`config.mk`:
```
export PLATFORM = ihp-sg13g2
export DESIGN_NAME = chunked_adder_flat
export DESIGN_NICKNAME = d
export VERILOG_FILES = /design/src/rtl/chunked_adder_if.sv /design/src/rtl/chunked_adder.sv /design/src/flat_wrapper.sv
export SDC_FILE = /design/constraint.sdc
export NUM_CORES = 1
export LEC_CHECK = 0
export BUFFER_PORTS_ARGS = -buffer_cell sg13g2_buf_2
export CORE_AREA = 18 18 115 118
export CTS_CLUSTER_DIAMETER = 120
export DETAILED_ROUTE_END_ITERATION = 7
export DIE_AREA = 0 0 133 136
export HOLD_SLACK_MARGIN = 0.12
export PLACE_DENSITY_LB_ADDON = 0.05
export SETUP_SLACK_MARGIN = 0.05
export SLEW_MARGIN = 40
export SYNTH_ARGS = -nofsm -noshare
export SYNTH_HDL_FRONTEND = slang
export SYNTH_SLANG_ARGS = --single-unit
export TNS_END_PERCENT = 5
```
`constraint.sdc`:
```
create_clock -name clock -period 3.5 [get_ports clock]
set_clock_uncertainty 0.15 [all_clocks]
set_input_delay 0.525 -clock clock [delete_from_list [all_inputs] [get_ports clock]]
set_output_delay 0.525 -clock clock [all_outputs]
set_load 0.01 [all_outputs]
```
`src/rtl/chunked_adder_if.sv`:
```
// Handshake and data bundle for chunked_adder.
// master: producer/consumer side; slave: the adder itself.
interface chunked_adder_if #(
  parameter int WIDTH = 16
);
  logic             io_in_valid;
  logic             io_in_ready;
  logic [WIDTH-1:0] io_a_in;
  logic [WIDTH-1:0] io_b_in;
  logic             io_c_in;
  logic             io_sub;
  logic             io_out_valid;
  logic             io_out_ready;
  logic [WIDTH-1:0] io_s;
  logic             io_cout;
  logic             io_ovf;

  modport master (
    output io_in_valid, io_a_in, io_b_in, io_c_in, io_sub, io_out_ready,
    input  io_in_ready, io_out_valid, io_s, io_cout, io_ovf
  );

  modport slave (
    input  io_in_valid, io_a_in, io_b_in, io_c_in, io_sub, io_out_ready,
    output io_in_ready, io_out_valid, io_s, io_cout, io_ovf
  );
endinterface

```
`src/rtl/chunked_adder.sv`:
```
// Multi-cycle carry-propagate adder/subtractor.
// One CHUNK-wide ripple stage is reused N = WIDTH/CHUNK times; the carry
// between chunks lives in a register. Operands are shifted right each RUN
// cycle so the active chunk is always in the low bits, and result chunks
// are shifted in from the top, so after N cycles s_q holds the full result.
//
// state  | meaning
// -------+-------------------------------------------------------------
// S_IDLE | waiting for operands, io_in_ready=1
// S_RUN  | resolving one chunk per cycle, inputs ignored
// S_DONE | result held on io_s/io_cout/io_ovf until io_out_ready
module chunked_adder #(
  parameter int WIDTH = 16,
  parameter int CHUNK = 4
) (
  input  logic          clock,
  input  logic          reset,
  chunked_adder_if.slave io
);
  localparam int N  = WIDTH / CHUNK;
  localparam int KW = (N > 1) ? $clog2(N) : 1;
  localparam logic [KW-1:0] K_LAST = KW'(N - 1);

  typedef enum logic [1:0] {
    S_IDLE,
    S_RUN,
    S_DONE
  } state_t;

  state_t state_q, state_d;

  logic [WIDTH-1:0] a_q;
  logic [WIDTH-1:0] b_q;
  logic             carry_q;
  logic [KW-1:0]    k_q;
  logic [WIDTH-1:0] s_q;
  logic             cout_q;
  logic             ovf_q;

  logic             accept;
  logic             last_chunk;
  logic [CHUNK:0]   chunk_sum;
  logic             msb_carry_in;
  logic [WIDTH-1:0] s_next;

  assign last_chunk = (k_q == K_LAST);
  assign accept     = io.io_in_valid && io.io_in_ready;

  // Single ripple stage working on the low chunk of the shifted operands.
  assign chunk_sum = {1'b0, a_q[CHUNK-1:0]} + {1'b0, b_q[CHUNK-1:0]}
                   + {{CHUNK{1'b0}}, carry_q};

  // Carry into the operand MSB, recovered from its sum bit; only meaningful
  // on the last chunk, where bit CHUNK-1 of the chunk is bit WIDTH-1 overall.
  assign msb_carry_in = a_q[CHUNK-1] ^ b_q[CHUNK-1] ^ chunk_sum[CHUNK-1];

  if (CHUNK == WIDTH) begin : g_single_chunk
    assign s_next = chunk_sum[CHUNK-1:0];
  end else begin : g_multi_chunk
    assign s_next = {chunk_sum[CHUNK-1:0], s_q[WIDTH-1:CHUNK]};
  end

  assign io.io_s    = s_q;
  assign io.io_cout = cout_q;
  assign io.io_ovf  = ovf_q;

  // State register.
  always_ff @(posedge clock) begin
    if (reset) begin
      state_q <= S_IDLE;
    end else begin
      state_q <= state_d;
    end
  end

  // Next-state and handshake outputs; ready in DONE follows the consumer so
  // a result can be drained and a new operation accepted in one cycle.
  always_comb begin
    state_d         = state_q;
    io.io_in_ready  = 1'b0;
    io.io_out_valid = 1'b0;
    case (state_q)
      S_IDLE: begin
        io.io_in_ready = 1'b1;
        if (io.io_in_valid) begin
          state_d = S_RUN;
        end
      end
      S_RUN: begin
        if (last_chunk) begin
          state_d = S_DONE;
        end
      end
      S_DONE: begin
        io.io_out_valid = 1'b1;
        io.io_in_ready  = io.io_out_ready;
        if (io.io_out_ready) begin
          state_d = io.io_in_valid ? S_RUN : S_IDLE;
        end
      end
      default: begin
        state_d = S_IDLE;
      end
    endcase
  end

  // Operand capture on accept, then one chunk resolved per RUN cycle.
  always_ff @(posedge clock) begin
    if (reset) begin
      a_q     <= '0;
      b_q     <= '0;
      carry_q <= 1'b0;
      k_q     <= '0;
      s_q     <= '0;
      cout_q  <= 1'b0;
      ovf_q   <= 1'b0;
    end else if (accept) begin
      a_q     <= io.io_a_in;
      b_q     <= io.io_sub ? ~io.io_b_in : io.io_b_in;
      carry_q <= io.io_sub ? 1'b1 : io.io_c_in;
      k_q     <= '0;
    end else if (state_q == S_RUN) begin
      a_q     <= a_q >> CHUNK;
      b_q     <= b_q >> CHUNK;
      carry_q <= chunk_sum[CHUNK];
      s_q     <= s_next;
      k_q     <= k_q + KW'(1);
      if (last_chunk) begin
        cout_q <= chunk_sum[CHUNK];
        ovf_q  <= msb_carry_in ^ chunk_sum[CHUNK];
      end
    end
  end
endmodule

```
`src/flat_wrapper.sv`:
```
// flat-port wrapper written by rule: the top's interface ports become plain ports
module chunked_adder_flat 
#(
  parameter int WIDTH = 16,
  parameter int CHUNK = 4
)
  (clock, reset, io_io_in_valid, io_io_a_in, io_io_b_in, io_io_c_in, io_io_sub, io_io_out_ready, io_io_in_ready, io_io_out_valid, io_io_s, io_io_cout, io_io_ovf);
  chunked_adder_if #(.WIDTH(WIDTH)) io_i ();
  input  logic clock;
  input  logic reset;
  input wire logic [$bits(io_i.io_in_valid)-1:0] io_io_in_valid;
  input wire logic [$bits(io_i.io_a_in)-1:0] io_io_a_in;
  input wire logic [$bits(io_i.io_b_in)-1:0] io_io_b_in;
  input wire logic [$bits(io_i.io_c_in)-1:0] io_io_c_in;
  input wire logic [$bits(io_i.io_sub)-1:0] io_io_sub;
  input wire logic [$bits(io_i.io_out_ready)-1:0] io_io_out_ready;
  output wire logic [$bits(io_i.io_in_ready)-1:0] io_io_in_ready;
  output wire logic [$bits(io_i.io_out_valid)-1:0] io_io_out_valid;
  output wire logic [$bits(io_i.io_s)-1:0] io_io_s;
  output wire logic [$bits(io_i.io_cout)-1:0] io_io_cout;
  output wire logic [$bits(io_i.io_ovf)-1:0] io_io_ovf;
  assign io_i.io_in_valid = io_io_in_valid;
  assign io_i.io_a_in = io_io_a_in;
  assign io_i.io_b_in = io_io_b_in;
  assign io_i.io_c_in = io_io_c_in;
  assign io_i.io_sub = io_io_sub;
  assign io_i.io_out_ready = io_io_out_ready;
  assign io_io_in_ready = io_i.io_in_ready;
  assign io_io_out_valid = io_i.io_out_valid;
  assign io_io_s = io_i.io_s;
  assign io_io_cout = io_i.io_cout;
  assign io_io_ovf = io_i.io_ovf;
  chunked_adder #(.WIDTH(WIDTH), .CHUNK(CHUNK)) u_core (.clock(clock), .reset(reset), .io(io_i));
endmodule
```
* Yosys cells after proc, flatten, opt, wreduce, memory -nomap -nowiden
Cells that the tools add are included.
** Word-level totals
- Flip-flop bits (word level) :: 55
- Bits in latches :: 0
- Bits in writable memories :: 0
- Bits in read-only memories :: 0
- Bits of input ports :: 38
- Output and inout bits :: 20
- Word-level logic and storage cells :: 44
- Memories :: 0
** Operators by class
- $add $sub $neg :: 3
- $mul :: 0
- Div/mod/pow operators :: 0
- $lt $le $gt $ge :: 0
- Equal/unequal tests :: 6
- Shift-type cells :: 0
- Multiplexer cells :: 15
- Bitwise gates (word level) :: 5
- Reduce and logical (&&, ||, !) cells :: 7
** Operators by type and width (number)
- $mux 16 :: 5
- $not 16->16 :: 1
- $mux 2 :: 3
- $pmux 2 s3 :: 1
- $reduce_and 3->1 :: 2
- $add 4x4->5 :: 1
- $add 5x1->5 :: 1
- $mux 1 :: 5
- $eq 2x2->1 const B :: 2
- $ne 2x2->1 const B :: 2
- $xor 1x1->1 :: 3
- $add 2x1->2 const B :: 1
- $eq 2x1->1 const B :: 1
- $logic_not 2->1 :: 1
- $ne 2x1->1 const B :: 1
- $pmux 1 s2 :: 1
- $reduce_and 2->1 :: 1
- $reduce_bool 2->1 :: 1
- $reduce_or 2->1 :: 1
- $logic_and 1x1->1 :: 1
- $not 1->1 :: 1

* Logic depth before layout (Yosys ltp)
Gate-level depths: netlist (run 1).
- Word-level depth :: 5
- Depth in mapped cells :: 6

* Least setup slack after synthesis (run 1)
No wires, ideal clock.
- Path type :: input port to flip-flop
- Start :: input port io_io_sub
- End :: register u_core.b_q[10]
- Setup time :: 126 ps
- Data arrival time :: 1143 ps
- Data required time :: 3224 ps
- Path slack :: 2081 ps
- Stages on the path :: 5
- Path buffers :: 2
- Path through :: buf_1 -> buf_2 -> xor2_1 -> a22oi_1 -> a21oi_1
** On the way
- Cells in the longest elaborated chain, start to end :: 2
** RTL lines
- from (decl) :: line flat_wrapper.sv:15 : input wire logic [$bits(io_i.io_sub)-1:0] io_io_sub;
- $mux 16 :: line chunked_adder.sv:119 : b_q <= io.io_sub ? ~io.io_b_in : io.io_b_in;
- $mux 16 :: line chunked_adder.sv:117 : end else if (accept) begin
- to (signal assigned) :: line chunked_adder.sv:119
- to (signal assigned) :: line chunked_adder.sv:124 : b_q <= b_q >> CHUNK;
- to (decl) :: line chunked_adder.sv:33 : logic [WIDTH-1:0] b_q;
Every way passes these cells.
A chain may end at the register's enable or synchronous reset.

* Final worst setup path (run 1)
- Start :: input port io_io_out_ready
- End :: register u_core.a_q[7]
** On the way
- Cells in the longest elaborated chain, start to end :: 3
** RTL lines
- from (decl) :: line flat_wrapper.sv:16 : input wire logic [$bits(io_i.io_out_ready)-1:0] io_io_out_ready;
- $pmux 1 s2 * :: line chunked_adder.sv:82 : case (state_q)
- $logic_and 1x1->1 * :: line chunked_adder.sv:47 : assign accept = io.io_in_valid && io.io_in_ready;
- $mux 16 / $reduce_bool 2->1 (equally long branches)
- to (signal assigned) :: line chunked_adder.sv:118 : a_q <= io.io_a_in;
- to (signal assigned) :: line chunked_adder.sv:123 : a_q <= a_q >> CHUNK;
- to (decl) :: line chunked_adder.sv:32 : logic [WIDTH-1:0] a_q;
Mark *: on every way between the ends. The rest lies on a longest branch, timed or not.

==> results of run 1 <==
tightest hold or removal path: stages (launching register included):
cell and delay, ps:
dfrbpq_1 180, nand2_1 30, a21oi_1 50
cell type report:
type,instances,area [um^2],area share
Multi-Input combinational cell,221,2070,0.341
Timing Repair Buffer,87,735,0.121
Inverter,8,43.5,0.00716
Clock inverter,1,5.44,0.000895
Clock buffer,9,131,0.0215
Tie cell,55,399,0.0656
Sequential cell,55,2690,0.443
how the worst min path moves through the flow:
stage	start	endpoint	slack, ps
3_3_place_gp	u_core.io.io_s[3]$_SDFFE_PP0P_	u_core.io.io_s[3]$_SDFFE_PP0P_	130
4_1_cts	u_core.io.io_s[3]$_SDFFE_PP0P_	u_core.io.io_s[3]$_SDFFE_PP0P_	150
5_1_grt	u_core.a_q[12]$_SDFFE_PP0P_	u_core.a_q[12]$_SDFFE_PP0P_	170
2_1_floorplan	u_core.b_q[10]$_SDFFE_PP0P_	u_core.b_q[10]$_SDFFE_PP0P_	130
6_report	u_core.io.io_s[3]$_SDFFE_PP0P_	u_core.io.io_s[3]$_SDFFE_PP0P_	150
3_5_place_dp	u_core.io.io_s[3]$_SDFFE_PP0P_	u_core.io.io_s[3]$_SDFFE_PP0P_	140
cell usage in the layout, fill, tap and decap left out, types with 2 or more instances in the layout:
cell type,synthesis,final
buf_4,0,9
a221oi_1,3,3
nand3_1,10,10
xnor2_1,5,5
a22oi_1,21,21
xor2_1,19,19
a21oi_1,58,58
or2_1,2,2
nor2_1,13,13
buf_2,4,57
buf_1,18,30
nor2b_1,3,3
nand2_1,69,69
dfrbpq_1,55,55
nor3_1,6,6
nand3b_1,2,2
o21ai_1,4,4
inv_1,8,9
tiehi,1,55
registers in the layout, indices dropped and copies added, names as in the netlist:
register	count
u_core.io.io_ovf	1
u_core.k_q	2
u_core.io.io_s	16
u_core.carry_q	1
u_core.state_q	2
u_core.b_q	16
u_core.io.io_cout	1
u_core.a_q	16
cell families after synthesis:
group,Yosys count,synth area share
buffers and inverters,30,0.0422
multiplexers,1,0.00364
other,1,0.00146
flip-flops,55,0.540
XOR/XNOR,24,0.0699
AO/OA/AOI/OAI,87,0.170
AND/OR/NAND/NOR,109,0.172
metal layers:
layer   vias to the layer above  wire length (um)  GRT usage
Metal5                        -                 0          0
Metal4                        0                84          0
Metal3                       20              3820      0.106
Metal2                     1031              5140      0.196
Metal1                     1298                 -          -
Yosys cell counts:
cell type / count / area [um^2]
nor3_1: 6 / 54.4
tiehi: 1 / 7.26
nor2b_1: 3 / 27.2
nor2_1: 13 / 94.3
a21oi_2: 1 / 14.5
buf_2: 4 / 36.3
or3_1: 1 / 12.7
xor2_1: 19 / 276
nand2b_1: 1 / 9.07
buf_1: 18 / 131
mux2_1: 1 / 18.1
nand2_1: 69 / 501
nand3_1: 10 / 90.7
nor3_2: 1 / 16.3
a22oi_1: 21 / 228
a21oi_1: 58 / 526
nand3b_1: 2 / 25.4
o21ai_1: 4 / 36.3
and2_1: 1 / 9.07
or2_1: 2 / 18.1
a221oi_1: 3 / 43.5
xnor2_1: 5 / 72.6
inv_1: 8 / 43.5
dfrbpq_1: 55 / 2690
metrics by stage:
step	hold slack, ps	total power [uW]	utilization
global route	170	1300	0.641
floorplan	128	990	-
global placement	134	1030	0.627
CTS	153	1250	0.641
finish	149	1250	0.641
detailed placement	139	1040	0.627
power by group:
part	internal (uW)	switching [uW]
Sequential	888	14.3
Clock	95.7	126
Combinational	49.2	73.4
==> impl_metrics.json, run 1 <==
{
  "status": "finished, final reports clean",
  "cts_inserted_buffers": 9,
  "reg2reg_depth": 6,
  "cts_hold_buffers": 0,
  "finalInstanceArea_mm2": 0.00608,
  "setup_tns_ps": 0,
  "cts_buffer_depth": 2,
  "power_density_mw_per_mm2": 205,
  "max_slew_margin": 0.895,
  "finalHoldViolCount": 0,
  "ant_nets": 0,
  "cts_resized": 0,
  "layout_worst_path_cycle_share": 0.456,
  "layoutNonFillerInstCount": 436,
  "grt_max_degree": 9,
  "fillers": 524,
  "die_area_mm2": 0.0181,
  "wl_per_cell_um": 20.8,
  "worstSetupStartpointType": "input port",
  "worst_pin_slew_ps": 264,
  "fin_nets": 475,
  "die-height_um": 136,
  "yosysSeqAreaShare": 0.540,
  "worstHoldPathCells": 2,
  "leakage_uw": 0.233,
  "dp.cells": 426,
  "crit_type": "input port to flip-flop",
  "netlist_instances": 307,
  "grt_pass1_wl_um": 14700,
  "finalMaxSlewViolations": 0,
  "path_cells": "buf_2, nor2b_1, nor3_2, nor2_1, buf_1, buf_1, nand2_1, a21oi_1",
  "holdCritPathClass": "flip-flop to flip-flop",
  "antenna_found_initial": 0,
  "n_tap_cell": 0,
  "io_buffers": 57,
  "vdd_drop_max_mv": 2.84,
  "ys.warnings.count": 1,
  "postCtsSetupRepairBufs": 0,
  "grt_overflow": 0,
  "dp_slack_ps": 1690,
  "dpl.hpwl_um": 7190,
  "crit_slowest_cell": "nor2_1",
  "initial_core_util": 0.526,
  "drc": 0,
  "setup_ws_ps": 1900,
  "place_area_mm2": 0.00595,
  "regToRegSetupSlack_ps": 1940,
  "clkLatencyLatePin_ps": 230,
  "cts_tree": "built",
  "slowest_delay_ps": 210,
  "critPathBufInv": 3,
  "ys_ff_latch": 55,
  "max_cap_violations": 0,
  "io_pins": 58,
  "rows": 26,
  "critPathCaptureType": "flip-flop",
  "cpLargestDelayFamily": "simple AND/OR/NAND/NOR gates",
  "grt_setup_unrepaired": "false",
  "wl_um": 9050,
  "synth_area_mm2": 0.00499,
  "path_depth": 8,
  "clockRootBuffer": "buf_4",
  "die_x_um": 133,
  "drv_fanout": 0,
  "fmax_mhz": 626,
  "fin_crit_ps": 1600,
  "grt_util_all_layers": 0.0722,
  "path_max_fanout": 8,
  "htreeDepth": 3,
  "grt_pass1_vias": 2467,
  "required_ps": 3450,
  "clock-sinks": 55,
  "clkTransAtPathRegs_ps": 50,
  "setup_viol": 0,
  "crit-reg2reg-launch": "u_core.state_q[0]$_SDFFE_PP0P_",
  "cp_common_cell": "buf_1",
  "synth.distinct_cells": 24,
  "core_mm2": 0.00948,
  "crit_start": "io_io_out_ready",
  "vias": 2349,
  "area_growth_pct": 22.0,
  "endpoint": "u_core.a_q[7]$_SDFFE_PP0P_",
  "crit_arrival_ps": 1550,
  "drt_iter0_drc": 163,
  "drt_pass1_iterations": 4,
  "avgSynthCellArea_um2": 16.2,
  "num_antenna_cells": 0,
  "place_congestion": 0.487,
  "layout-drive-gt1-share": 0.156,
  "r2r-end": "u_core.b_q[1]$_SDFFE_PP0P_",
  "vias_per_cell": 5.39
}
No activity file was read; power rests on OpenSTA's default activity.
==> run 2, diff against run 1 <==
CORE_AREA = 18 18 119 122   (was 18 18 115 118)
DIE_AREA = 0 0 137 140   (was 0 0 133 136)
clock period = 1.3 ns   (was 3.5 ns; I/O delays follow)
==> impl_metrics.json, run 2 (synthesis results as in run 1) <==
{
  "status": "finished, final reports clean",
  "dp.cells": 438,
  "vias": 2504,
  "cts_tree": "built",
  "crit_arrival_ps": 1210,
  "die_area_mm2": 0.0192,
  "crit_start": "io_io_b_in[4]",
  "worst_pin_slew_ps": 221,
  "max_slew_margin": 0.912,
  "fmax_mhz": 807,
  "final_common_cell": "buf_2",
  "vdd_drop_max_mv": 3.08,
  "wl_per_cell_um": 19.6,
  "clkLatencyLatePin_ps": 230,
  "die-height_um": 140,
  "ant_nets": 0,
  "power_density_mw_per_mm2": 511,
  "holdCritPathClass": "input port to flip-flop",
  "rows": 27,
  "clockRootBuffer": "buf_4",
  "area_growth_pct": 36.0,
  "grt_pass1_wl_um": 15700,
  "crit-reg2reg-launch": "u_core.state_q[1]$_SDFFE_PP0P_",
  "p_sw_frac": 0.174,
  "intPower_uw": 2860,
  "layout-drive-gt1-share": 0.174,
  "reg2reg_depth": 6,
  "cp_common_cell": "dlygate4sd3_1",
  "required_ps": 1270,
  "setup_ws_ps": 60.1,
  "fin_crit_ps": 1240,
  "layoutNonFillerInstCount": 482,
  "dp_slack_ps": 67.0,
  "grt_max_degree": 9,
  "clkTransAtPathRegs_ps": 50,
  "cts_buffer_depth": 2,
  "r2r-end": "u_core.a_q[13]$_SDFFE_PP0P_",
  "comb_power_share": 0.122,
  "cts_inserted_buffers": 9,
  "core_mm2": 0.0102,
  "endpoint": "u_core.b_q[4]$_SDFFE_PP0P_",
  "initial_core_util": 0.487,
  "pwr-share-seq": 0.701,
  "path_cells": "dlygate4sd3_1, buf_2, xor2_1, dlygate4sd3_1, a21oi_1, nor2_1",
  "slowest_delay_ps": 380,
  "fin_util": 0.662,
  "cpLargestDelayFamily": "buffers and inverters",
  "critPathBufInv": 3,
  "crit_type": "input port to flip-flop",
  "setup_viol": 0,
  "drc": 0,
  "num_antenna_cells": 0,
  "critPathCaptureType": "flip-flop",
  "io_pins": 58,
  "finalMaxSlewViolations": 0,
  "switchingPower_uw": 603,
  "drv_fanout": 0,
  "n_tap_cell": 0,
  "fin_nets": 521,
  "dpl.hpwl_um": 7290,
  "path_depth": 6,
  "wl_um": 9450,
  "vias_per_cell": 5.20,
  "path_max_fanout": 1,
  "setup_tns_ps": 0,
  "grt_pass1_vias": 2627,
  "worstSetupStartpointType": "input port",
  "grt_util_all_layers": 0.0707,
  "io_buffers": 57,
  "total_power_uw": 3460,
  "finalHoldViolCount": 0,
  "layout_worst_path_cycle_share": 0.954,
  "place_congestion": 0.490,
  "die_x_um": 137,
  "regToRegSetupSlack_ps": 80,
  "pwr-share-clk": 0.177,
  "crit_slowest_cell": "dlygate4sd3_1",
  "htreeDepth": 3,
  "final_cell_mix": "70 x buf_2, 69 x nand2_1, 58 x a21oi_1, 55 x dfrbpq_1, 55 x tiehi",
  "drt_pass1_iterations": 4,
  "max_cap_violations": 0,
  "clock-sinks": 55,
  "grt_overflow": 0,
  "leakage_uw": 0.251,
  "drt_iter0_drc": 152,
  "antenna_found_initial": 0,
  "grt_setup_unrepaired": "true"
}
[run 2: changes by cell type in the layout (fill, tap and decap cells not counted)]
cell	change
buf_8	+2
buf_4	+1
buf_2	+13
buf_1	-3
dlygate4sd3_1	+33
[run 2: through the flow]
| step | hold WS, ps | instance area, um^2 |
|---|---|---|
| after floorplan | 128 | 5380 |
| after global placement | 135 | 6080 |
| after detailed placement | 138 | 6090 |
| after CTS | 127 | 6770 |
| after global routing | 134 | 6780 |
| final | 126 | 6780 |
[run 2: layout make-up]
cell class | count | area, um^2
fillers | 534 | 3460
tie cells | 55 | 399
clock buffers | 9 | 131
multi-input cells | 221 | 2070
repair buffers | 133 | 1430
flip-flops and latches | 55 | 2690
clock inverters | 1 | 5.44
inverters | 8 | 43.5
[run 2: how the worst min path moves through the flow]
stage                                   start  slack, ps  cells after the start                             end
2_1_floorplan     u_core.b_q[10]$_SDFFE_PP0P_        130                      2     u_core.b_q[10]$_SDFFE_PP0P_
3_3_place_gp   u_core.io.io_s[0]$_SDFFE_PP0P_        130                      2  u_core.io.io_s[0]$_SDFFE_PP0P_
3_5_place_dp   u_core.io.io_s[0]$_SDFFE_PP0P_        140                      2  u_core.io.io_s[0]$_SDFFE_PP0P_
4_1_cts                             io_io_sub        130                      4     u_core.b_q[14]$_SDFFE_PP0P_
5_1_grt                         io_io_b_in[0]        130                      4      u_core.b_q[0]$_SDFFE_PP0P_
6_report                        io_io_b_in[2]        130                      4      u_core.b_q[2]$_SDFFE_PP0P_
[run 2: routing by layer]
metal | vias to the layer above | track usage | wire (um)
Metal1 | 1382 | - | -
Metal2 | 1094 | 0.193 | 5390
Metal3 | 28 | 0.103 | 3940
Metal4 | 0 | 0 | 120
Metal5 | - | 0 | 0
[run 2: repair_timing]
item / in CTS / in global routing
pin swaps: 0 / 1
hold buffers: 33 / 0
resized for setup: 1 / 3
endpoints found under the hold margin: 34 / 0
setup buffers: 0 / 1
setup endpoints to repair: 1 / 31
[run 2: tightest hold or removal path: cells and delay by family]
family	cells	cell delay, ps
AOI/OAI and AO/OA	2	150
xor gates and xnor gates	1	60
buffers and inverters	1	60
[run 2: power groups by stage]
stage          Clock (uW)  Combinational, uW  Sequential [uW]
3_5_place_dp            0                354             2460
5_1_grt               687                474             2430
2_1_floorplan           0                214             2450
3_3_place_gp            0                351             2460
4_1_cts               636                418             2430
6_report              613                422             2430
==> run 3, diff against run 2 <==
CORE_AREA = 18 18 118 121   (was 18 18 119 122)
CTS_BUF_LIST = sg13g2_buf_8   (was unset)
DIE_AREA = 0 0 136 139   (was 0 0 137 140)
==> impl_metrics.json, run 3 (synthesis results as in run 1) <==
{
  "layoutNonFillerInstCount": 471,
  "setup_viol": 0,
  "worstSetupStartpointType": "flip-flop",
  "vdd_drop_max_mv": 5.19,
  "grt_setup_unrepaired": "true",
  "die-height_um": 139,
  "crit_arrival_ps": 1110,
  "drv_fanout": 0,
  "regToRegSetupSlack_ps": 90,
  "grt_pass1_vias": 2543,
  "initial_core_util": 0.492,
  "status": "finished, final reports clean",
  "grt_pass1_wl_um": 15000,
  "slowest_delay_ps": 210,
  "crit_type": "flip-flop to flip-flop",
  "metal3_wirelength_um": 3700,
  "dpl.hpwl_um": 7090,
  "num_antenna_cells": 0,
  "clockRootBuffer": "buf_8",
  "htreeDepth": 3,
  "multiInputGateArea_mm2": 0.00208,
  "ant_nets": 0,
  "io_pins": 58,
  "io_buffers": 57,
  "core_mm2": 0.0101,
  "hold_ws_ps": 130,
  "dp.cells": 436,
  "worst_pin_slew_ps": 250,
  "n_tap_cell": 0,
  "place_congestion": 0.485,
  "grt_max_degree": 9,
  "power_density_mw_per_mm2": 558,
  "final_common_cell": "nand2_1",
  "clock-sinks": 55,
  "fin_crit_ps": 1210,
  "die_x_um": 136,
  "cts_inserted_buffers": 9,
  "final_cell_mix": "68 x nand2_1, 65 x buf_2, 58 x a21oi_1, 55 x tiehi, 53 x dfrbpq_1",
  "area_growth_pct": 35.3,
  "wl_metal2_um": 5320,
  "drt_pass1_iterations": 4,
  "finalHoldViolCount": 0,
  "max_cap_violations": 0,
  "holdCritPathClass": "input port to flip-flop",
  "wl_um": 9100,
  "antenna_found_initial": 0,
  "drc": 0,
  "critPathCaptureType": "flip-flop",
  "path_cells": "o21ai_1, a221oi_1, or3_1, buf_1, mux2_1, a21oi_2",
  "vias": 2424,
  "cts_tree": "built",
  "fmax_mhz": 826,
  "grt_overflow": 0,
  "leakage_uw": 0.248,
  "seq_area_mm2": 0.00270,
  "layout-drive-gt1-share": 0.183,
  "fin_util": 0.665,
  "drt_iter0_drc": 77,
  "rows": 27,
  "clkTransAtPathRegs_ps": 30,
  "clkLatencyLatePin_ps": 170,
  "required_ps": 1200,
  "crit_slowest_cell": "dfrbpq_2",
  "max_slew_margin": 0.900,
  "layout_worst_path_cycle_share": 0.931,
  "path_max_fanout": 5,
  "vias_per_cell": 5.15,
  "grt_util_all_layers": 0.0690,
  "cts_buffer_depth": 2,
  "fin_nets": 510,
  "fillers": 527,
  "metal4_length_um": 75,
  "wl_per_cell_um": 19.3,
  "die_area_mm2": 0.0189,
  "finalMaxSlewViolations": 0
}
## run 3: changes by cell type in the layout (fill, tap and decap cells not counted)
cell / change
buf_8: +12
dlygate4sd3_1: -10
buf_4: -8
buf_2: -5
dfrbpq_1: -2
dfrbpq_2: +2
nand2_1: -1
nand2_2: +1
## run 3: critical path: cells and delay by family, from the launching register on
| kind | cells | cell delay, ps |
|---|---|---|
| DFF | 1 | 210 |
| and+or+nand+nor | 1 | 150 |
| buffers and inverters | 1 | 90 |
| muxes | 1 | 160 |
| AOI/OAI and AO/OA | 3 | 330 |
## run 3: repair_timing
action | CTS | global route
endpoints found under the setup margin | 0 | 29
hold buffers | 23 | 0
setup buffers | 0 | 2
resized for setup | 0 | 5
endpoints found under the hold margin | 23 | 0
## run 3: area by class of cell
cell class / count / share of cell area
Timing Repair Buffer: 122 / 0.194
Clock buffer: 9 / 0.0315
Clock inverter: 1 / 0.000807
Sequential cell: 55 / 0.400
Multi-Input combinational cell: 221 / 0.308
Inverter: 8 / 0.00646
Tie cell: 55 / 0.0592
## run 3: worst paths after layout
check             depth (start not counted)                        endpoint                           start
hold / removal                            5  u_core.state_q[0]$_SDFFE_PP0P_                  io_io_in_valid
setup reg to reg                          6   u_core.io.io_ovf$_SDFFE_PP0P_     u_core.carry_q$_SDFFE_PP0P_
setup / recovery                          6   u_core.io.io_ovf$_SDFFE_PP0P_     u_core.carry_q$_SDFFE_PP0P_
hold reg to reg                           2  u_core.io.io_s[2]$_SDFFE_PP0P_  u_core.io.io_s[2]$_SDFFE_PP0P_
## run 3: where the power goes
part	switching (uW)	internal, uW	total, uW
Combinational	209	205	414
Sequential	37.6	2400	2440
Clock	394	512	907
Total	641	3120	3760
## run 3: metal layers
layer   global-route usage  part of all wire
Metal2               0.181              0.58
Metal3               0.102              0.41
Metal5                   0                 0
Metal4                   0            0.0082
## run 3: stage by stage
stage	setup TNS, ps	cell area, um^2	power, uW	setup slack (ps)
5_1_grt	-0.136	6740	3900	-0.136
4_1_cts	0	6720	3780	64.0
6_report	0	6740	3760	89.1
2_1_floorplan	0	5380	2670	150
3_5_place_dp	0	6130	2830	63.9
3_3_place_gp	0	6130	2820	110
